`config.mk`:
```
export PLATFORM = ihp-sg13g2
export DESIGN_NAME = pc_src_ctrl_flat
export DESIGN_NICKNAME = d
export VERILOG_FILES = /design/src/rtl/pc_src_ctrl_if.sv /design/src/rtl/pc_src_ctrl.sv /design/src/flat_wrapper.sv
export SDC_FILE = /design/constraint.sdc
export NUM_CORES = 1
export LEC_CHECK = 0
export BUFFER_PORTS_ARGS = -buffer_cell sg13g2_buf_4
export CELL_PAD_IN_SITES_DETAIL_PLACEMENT = 2
export CELL_PAD_IN_SITES_GLOBAL_PLACEMENT = 2
export CORE_AREA = 18 18 81 84
export CTS_BUF_LIST = sg13g2_buf_8
export DETAILED_ROUTE_END_ITERATION = 10
export DIE_AREA = 0 0 99 102
export GPL_TIMING_DRIVEN = 0
export PLACE_DENSITY = 0.57
export SLEW_MARGIN = 5
export SYNTH_ARGS = -nofsm -noshare
export SYNTH_HDL_FRONTEND = slang
export SYNTH_SLANG_ARGS = --single-unit
```
`constraint.sdc`:
```
create_clock -name clk -period 1.4 [get_ports clk]
set_input_delay 0 -clock clk [delete_from_list [all_inputs] [get_ports clk]]
set_output_delay 0 -clock clk [all_outputs]
set_load 0.02 [all_outputs]
```
`src/rtl/pc_src_ctrl_if.sv`:
```
// pc_src_ctrl_if: request/flag inputs and PC-source control outputs of the
// PC-source sequencer, bundled for the control unit (master) and the
// sequencer itself (slave).
interface pc_src_ctrl_if;
  logic       fetch;
  logic       valid;
  logic [5:0] opcode;
  logic [5:0] funct;
  logic       zero;
  logic       overflow;
  logic       div0;
  logic [2:0] PcSrc;
  logic       PcWrite;
  logic       EPCWrite;
  logic [1:0] ExcSel;
  logic       MemRdVec;
  logic       busy;
  logic       done;

  modport master (
    output fetch, valid, opcode, funct, zero, overflow, div0,
    input  PcSrc, PcWrite, EPCWrite, ExcSel, MemRdVec, busy, done
  );

  modport slave (
    input  fetch, valid, opcode, funct, zero, overflow, div0,
    output PcSrc, PcWrite, EPCWrite, ExcSel, MemRdVec, busy, done
  );
endinterface

```
`src/rtl/pc_src_ctrl.sv`:
```
// pc_src_ctrl: Moore sequencer driving the PcSrc mux select and PC/EPC write
// enables of the multicycle datapath.
// Optional exception handling is built when the macro PC_SRC_EXC_EN is
// defined; otherwise EPCWrite/MemRdVec/ExcSel are tied low and excepting
// instructions resolve like any non-control-flow instruction.
// Every output is a register loaded with the decode of the state being
// entered, so the outputs seen in a cycle belong to the current state.
module pc_src_ctrl #(
  parameter int VEC_LAT = 1
) (
  input logic          clk,
  input logic          reset,
  pc_src_ctrl_if.slave bus
);

  // Catch an unsupported vector-load latency at elaboration.
  if (VEC_LAT < 1 || VEC_LAT > 3) begin : g_bad_vec_lat
    $error("pc_src_ctrl: VEC_LAT must be in 1..3");
  end

`ifdef PC_SRC_EXC_EN
  typedef enum logic [2:0] {
    IDLE, INC, RESOLVE, EXC_EPC, EXC_RD, EXC_WAIT, EXC_LD
  } state_t;

  // Cycles spent in EXC_WAIT are VEC_LAT-1; the counter counts down to 0.
  localparam logic [1:0] WAIT_LOAD = (VEC_LAT > 1) ? 2'(VEC_LAT - 2) : 2'd0;
`else
  typedef enum logic [1:0] {
    IDLE, INC, RESOLVE
  } state_t;
`endif

  state_t     state_reg, state_next;

  logic [2:0] pc_src_reg, pc_src_next;
  logic       pc_write_reg, pc_write_next;
  logic       done_reg, done_next;
  logic       busy_reg, busy_next;

  // Control-flow decision for the instruction presented with valid.
  logic [2:0] branch_src;
  logic       branch_take;

`ifdef PC_SRC_EXC_EN
  logic       epc_write_reg, epc_write_next;
  logic       mem_rd_reg, mem_rd_next;
  logic [1:0] exc_sel_reg, exc_sel_next;
  logic [1:0] exc_code_reg, exc_code_next;
  logic [1:0] wait_cnt_reg, wait_cnt_next;
  logic       op_illegal;
  logic       exc_hit;
  logic [1:0] exc_code;

  // Opcodes this datapath implements; anything else traps.
  function automatic logic is_legal(input logic [5:0] op);
    case (op)
      6'h00, 6'h02, 6'h03, 6'h04, 6'h05, 6'h08, 6'h0A,
      6'h0C, 6'h0F, 6'h20, 6'h23, 6'h28, 6'h2B: is_legal = 1'b1;
      default:                                   is_legal = 1'b0;
    endcase
  endfunction

  // Exception classification: illegal opcode beats div0 beats overflow.
  always_comb begin
    op_illegal = !is_legal(bus.opcode);
    exc_hit    = op_illegal || bus.div0 || bus.overflow;
    if (op_illegal)
      exc_code = 2'd0;
    else if (bus.div0)
      exc_code = 2'd2;
    else
      exc_code = 2'd1;
  end
`endif

  // Branch / jump resolution from the instruction fields and ALU zero flag.
  always_comb begin
    branch_src  = 3'd0;
    branch_take = 1'b0;
    case (bus.opcode)
      6'h04: if (bus.zero) begin
        branch_src  = 3'd1;
        branch_take = 1'b1;
      end
      6'h05: if (!bus.zero) begin
        branch_src  = 3'd1;
        branch_take = 1'b1;
      end
      6'h02, 6'h03: begin
        branch_src  = 3'd2;
        branch_take = 1'b1;
      end
      6'h00: if (bus.funct == 6'h08) begin
        branch_src  = 3'd3;
        branch_take = 1'b1;
      end
      default: ;
    endcase
  end

  // Next-state selection followed by the Moore decode of the entered state.
  always_comb begin
    state_next    = state_reg;
    pc_src_next   = 3'd0;
    pc_write_next = 1'b0;
    done_next     = 1'b0;
`ifdef PC_SRC_EXC_EN
    epc_write_next = 1'b0;
    mem_rd_next    = 1'b0;
    exc_sel_next   = 2'd0;
    exc_code_next  = exc_code_reg;
    wait_cnt_next  = wait_cnt_reg;
`endif

    case (state_reg)
      IDLE: begin
        // fetch has priority; a simultaneous valid is dropped.
        if (bus.fetch) begin
          state_next = INC;
        end else if (bus.valid) begin
`ifdef PC_SRC_EXC_EN
          // Exceptions are detected on the accept edge so EPC is written
          // in the very next cycle instead of spending a cycle in RESOLVE.
          if (exc_hit) begin
            state_next    = EXC_EPC;
            exc_code_next = exc_code;
          end else begin
            state_next = RESOLVE;
          end
`else
          state_next = RESOLVE;
`endif
        end
      end
      INC, RESOLVE: state_next = IDLE;
`ifdef PC_SRC_EXC_EN
      EXC_EPC: state_next = EXC_RD;
      EXC_RD: begin
        if (VEC_LAT > 1) begin
          state_next    = EXC_WAIT;
          wait_cnt_next = WAIT_LOAD;
        end else begin
          state_next = EXC_LD;
        end
      end
      EXC_WAIT: begin
        if (wait_cnt_reg == 2'd0)
          state_next = EXC_LD;
        else
          wait_cnt_next = wait_cnt_reg - 2'd1;
      end
      EXC_LD: state_next = IDLE;
`endif
      default: state_next = IDLE;
    endcase

    // RESOLVE is only entered straight from IDLE, so the live instruction
    // fields here are the ones being captured on this edge.
    case (state_next)
      INC: begin
        pc_write_next = 1'b1;
        done_next     = 1'b1;
      end
      RESOLVE: begin
        pc_src_next   = branch_take ? branch_src : 3'd0;
        pc_write_next = branch_take;
        done_next     = 1'b1;
      end
`ifdef PC_SRC_EXC_EN
      EXC_EPC: begin
        epc_write_next = 1'b1;
        exc_sel_next   = exc_code_next;
      end
      EXC_RD: begin
        mem_rd_next  = 1'b1;
        exc_sel_next = exc_code_next;
      end
      EXC_WAIT: begin
        exc_sel_next = exc_code_next;
      end
      EXC_LD: begin
        pc_src_next   = 3'd4;
        pc_write_next = 1'b1;
        done_next     = 1'b1;
        exc_sel_next  = exc_code_next;
      end
`endif
      default: ;
    endcase
  end

  always_comb busy_next = (state_next != IDLE);

  // State and output registers; reset abandons any sequence in flight.
  always_ff @(posedge clk or negedge reset) begin
    if (!reset) begin
      state_reg    <= IDLE;
      pc_src_reg   <= 3'd0;
      pc_write_reg <= 1'b0;
      done_reg     <= 1'b0;
      busy_reg     <= 1'b0;
    end else begin
      state_reg    <= state_next;
      pc_src_reg   <= pc_src_next;
      pc_write_reg <= pc_write_next;
      done_reg     <= done_next;
      busy_reg     <= busy_next;
    end
  end

`ifdef PC_SRC_EXC_EN
  // Exception-path registers: cause code, wait counter and its outputs.
  always_ff @(posedge clk or negedge reset) begin
    if (!reset) begin
      epc_write_reg <= 1'b0;
      mem_rd_reg    <= 1'b0;
      exc_sel_reg   <= 2'd0;
      exc_code_reg  <= 2'd0;
      wait_cnt_reg  <= 2'd0;
    end else begin
      epc_write_reg <= epc_write_next;
      mem_rd_reg    <= mem_rd_next;
      exc_sel_reg   <= exc_sel_next;
      exc_code_reg  <= exc_code_next;
      wait_cnt_reg  <= wait_cnt_next;
    end
  end

  assign bus.EPCWrite = epc_write_reg;
  assign bus.MemRdVec = mem_rd_reg;
  assign bus.ExcSel   = exc_sel_reg;
`else
  assign bus.EPCWrite = 1'b0;
  assign bus.MemRdVec = 1'b0;
  assign bus.ExcSel   = 2'd0;
`endif

  assign bus.PcSrc   = pc_src_reg;
  assign bus.PcWrite = pc_write_reg;
  assign bus.done    = done_reg;
  assign bus.busy    = busy_reg;

endmodule

```
`src/flat_wrapper.sv`:
```
// flat-port wrapper written by rule: the top's interface ports become plain ports
module pc_src_ctrl_flat 
#(
  parameter int VEC_LAT = 1
)
  (clk, reset, bus_fetch, bus_valid, bus_opcode, bus_funct, bus_zero, bus_overflow, bus_div0, bus_PcSrc, bus_PcWrite, bus_EPCWrite, bus_ExcSel, bus_MemRdVec, bus_busy, bus_done);
  pc_src_ctrl_if bus_i ();
  input logic clk;
  input logic reset;
  input wire logic [$bits(bus_i.fetch)-1:0] bus_fetch;
  input wire logic [$bits(bus_i.valid)-1:0] bus_valid;
  input wire logic [$bits(bus_i.opcode)-1:0] bus_opcode;
  input wire logic [$bits(bus_i.funct)-1:0] bus_funct;
  input wire logic [$bits(bus_i.zero)-1:0] bus_zero;
  input wire logic [$bits(bus_i.overflow)-1:0] bus_overflow;
  input wire logic [$bits(bus_i.div0)-1:0] bus_div0;
  output wire logic [$bits(bus_i.PcSrc)-1:0] bus_PcSrc;
  output wire logic [$bits(bus_i.PcWrite)-1:0] bus_PcWrite;
  output wire logic [$bits(bus_i.EPCWrite)-1:0] bus_EPCWrite;
  output wire logic [$bits(bus_i.ExcSel)-1:0] bus_ExcSel;
  output wire logic [$bits(bus_i.MemRdVec)-1:0] bus_MemRdVec;
  output wire logic [$bits(bus_i.busy)-1:0] bus_busy;
  output wire logic [$bits(bus_i.done)-1:0] bus_done;
  assign bus_i.fetch = bus_fetch;
  assign bus_i.valid = bus_valid;
  assign bus_i.opcode = bus_opcode;
  assign bus_i.funct = bus_funct;
  assign bus_i.zero = bus_zero;
  assign bus_i.overflow = bus_overflow;
  assign bus_i.div0 = bus_div0;
  assign bus_PcSrc = bus_i.PcSrc;
  assign bus_PcWrite = bus_i.PcWrite;
  assign bus_EPCWrite = bus_i.EPCWrite;
  assign bus_ExcSel = bus_i.ExcSel;
  assign bus_MemRdVec = bus_i.MemRdVec;
  assign bus_busy = bus_i.busy;
  assign bus_done = bus_i.done;
  pc_src_ctrl #(.VEC_LAT(VEC_LAT)) u_core (.clk(clk), .reset(reset), .bus(bus_i));
endmodule
```
==> metrics.md <==
| Metric | Value |
|---|---|
| Status | finished clean |
| Worst Reg-to-Reg Cells | 4 |
| Fillers | 306 |
| CP Launch Type | register |
| IO Port Bufs | 21 |
| Number of antenna repair diodes | 0 |
| Hold path start | bus_fetch |
| GRT Overall Usage | 2.201% |
| Final hold vios | 0 |
| Crit-path slowest cell | dfrbpq_1 |
| Slew margin rel. | 94.51% |
| Slew Limit Fails | 0 |
| Die width | 99 µm |
| Clock network fraction of total power | 38.9% |
| Setup slack after layout | 0.7537 ns |
| Dpl cells | 62 |
| Number of buffers and inverters on the critical path | 0 |
| Critical path fanouts, max | 5 |
| First-pass GRT wire length | 2210 µm |
| Worst r2r src | u_core.state_reg[0]$_DFF_PN0_ |
| RR Endpoint | u_core.bus.PcWrite$_DFF_PN0_ |
| Worst Clk Skew | 0.0005679 ns |
| Sw Share | 15.44% |
| Sequential area share after synthesis | 49.85% |
| Post-Synthesis Cells | 37 |
| Max cap viols | 0 |
| Min Hold Slack | 0.04779 ns |
| Wirelength, routed | 1466 µm |
| Die ar. | 10100 µm² |
| Post-layout power | 0.5226 mW |
| Synth Cell Area | 589.7 µm² |
| Max incr delay on CP | 0.17 ns |
| Maximum clock path buffer count | 2 |
| Row count | 17 |
| Pwr Density | 525.6 nW/µm² |
| Clock root cell | buf_8 |
| Initial Util | 14.71% |
| CTS H-tree lvls | 1 |
| Tap cells | 0 |
| Hold Buf Count CTS | 0 |
| Hold Crit Class | input pin to register |
| Iter 0 DRT Violations | 2 |
| CP arrival | 0.65 ns |
| Slew @ Worst Pin | 0.1377 ns |
| CORE AREA | 4010 µm² |
| Most frequent cells in the layout | buf_4 (21), buf_1 (6), dfrbpq_1 (6) |
| Setup Viol. Count Final | 0 |
| Footprint of the multi-input gates | 228.6 µm² |
| DRC viols | 0 |
| Maximum vdd ir drop | 0.3937 mV |
| Critical path class | register to register |
| WL/cell | 22.55 µm |
| Comb pwr share | 13.9% |
| Nets | 86 |
| Initial antenna violation count | 0 |
| RSZ-0062 raised after global routing | false |
| Largest net degree at the start of global routing | 7 |
| Post-Layout Cell Count | 65 |
| Highest clock rate | 1547 MHz |
| Grt total ovfl | 0 |
| Share of cells above drive strength 1 | 43.08% |
| Hold endpoint | u_core.state_reg[0]$_DFF_PN0_ |
| Post-CTS Setup Inserts | 0 |
| Avg Inst Size Synth | 15.94 µm² |
| Final ANT Viol Nets | 0 |
| Fin crit share | 46.17% |
| IO Pins | 29 |
| Synth cell types | 19 |
| Dpl ws | 0.7114 ns |
| Via count | 276 |
| Most common cell after layout, fill and taps aside | buf_4 |
| Min Tclk post-route | 0.6463 ns |
| P_sw | 0.08070 mW |
| Vias per Instance | 4.246 |
| Worst reg2reg setup slack | 0.75 ns |
| GPL Wtd Cong | 0.5091 |
| Reg area | 293.9 µm² |
| Crit-path leading delay family | simple AND/OR/NAND/NOR gates |
| Clock Sinks | 6 |
| Synth warnings | 1 |
| Drt pass-1 iters | 2 |
| Max-fanout violation count | 0 |
| Critical Path RT | 1.40 ns |
| Pleak | 189.6 nW |
| Crit. End Element | register |
| CTS tree | built |
| Post-cts gate resize count | 0 |
| Die Y | 102 µm |
| Synth-to-Final Area Change | 68.62% |
| Synthesized flop and latch total | 6 |
| TritonCTS Buffers | 3 |
| Vias in the first global route | 322 |
| Seq pwr share | 47.1% |
| Int Pwr | 0.4418 mW |
| Post-route setup TNS | 0 ns |
| Clk slew on worst S/H paths | 0.02 ns |
| Worst-Skew Late Latency | 0.12 ns |
| Critical Path, Cell by Cell | nor2_2 -> nand3_1 -> a21oi_2 -> or2_1 |
| Worst hold stages | 2 |
-- cells by family (layout without fill, tap and decap cells) --
family          after synthesis  count (layout)  synth area share (%)
simple gates                 17              17                 30.77
other cells                   1               5                 1.231
buf+inv                       9              33                 10.15
flops                         6               6                 49.85
compound gates                3               3                 5.538
xor+xnor                      1               1                 2.462
-- cells in the mapped netlist (all sizes together) --
cell / number / share of area (%)
nand4: 2 / 3.7
or2: 1 / 1.5
tielo: 1 / 1.2
a21oi: 2 / 4.0
nor4: 2 / 7.4
nor3: 1 / 1.5
nor2: 2 / 3.1
buf: 6 / 7.4
and2: 2 / 3.1
nor2b: 2 / 3.1
nand2: 1 / 1.2
nand3: 3 / 4.6
dfrbpq: 6 / 50
inv: 3 / 2.8
nand2b: 1 / 1.5
o21ai: 1 / 1.5
xor2: 1 / 2.5
-- worst reg2reg max path: stages, from the launching register on --
cell	delay [ns]
dfrbpq_1	0.17
nor2_2	0.10
nand3_1	0.11
a21oi_2	0.08
or2_1	0.08
-- how the worst max path moves through the flow --
stage / from / cells after the start / slack, ns / endpoint
6_report: u_core.state_reg[0]$_DFF_PN0_ / 4 / 0.75 / u_core.bus.PcWrite$_DFF_PN0_
5_1_grt: u_core.state_reg[0]$_DFF_PN0_ / 4 / 0.67 / u_core.bus.PcWrite$_DFF_PN0_
4_1_cts: u_core.state_reg[0]$_DFF_PN0_ / 4 / 0.73 / u_core.bus.PcWrite$_DFF_PN0_
3_5_place_dp: bus_funct[5] / 5 / 0.71 / u_core.bus.PcWrite$_DFF_PN0_
3_3_place_gp: bus_funct[5] / 5 / 0.73 / u_core.bus.PcWrite$_DFF_PN0_
2_1_floorplan: u_core.state_reg[0]$_DFF_PN0_ / 4 / 0.81 / u_core.bus.PcWrite$_DFF_PN0_
-- per-layer routing --
metal | global-route usage, % | wire [µm] | share of wire, % | up-vias
Metal1 | - | - | - | 173
Metal2 | 6.065 | 857 | 58 | 103
Metal3 | 3.047 | 608 | 41 | 0
Metal4 | 0 | 0 | 0 | 0
Metal5 | 0 | 0 | 0 | -
-- cell type report --
cell class / instances / area share [%]
sequential: 6 / 29.56
multi-input combinational: 21 / 22.99
inverter: 3 / 1.642
tie: 5 / 3.650
timing repair buffer: 21 / 30.66
clock buffer: 3 / 7.117
buffer: 6 / 4.380
-- stage by stage --
stage,instance area [µm²],util (%)
6_report,994.3,24.80
5_1_grt,994.3,24.80
4_1_cts,994.3,24.80
3_5_place_dp,923.5,23.03
3_3_place_gp,923.5,23.03
2_1_floorplan,618.7,-
-- power by group through the flow --
stage                     logic [mW]  clock network [mW]  registers [mW]
after floorplan               0.0257                   0           0.251
after global placement        0.0729                   0           0.247
after detailed placement      0.0734                   0           0.248
after CTS                     0.0736               0.207           0.246
after global routing          0.0800               0.215           0.247
final                         0.0728               0.204           0.246
Note: power is estimated with default switching activity, not from simulation.
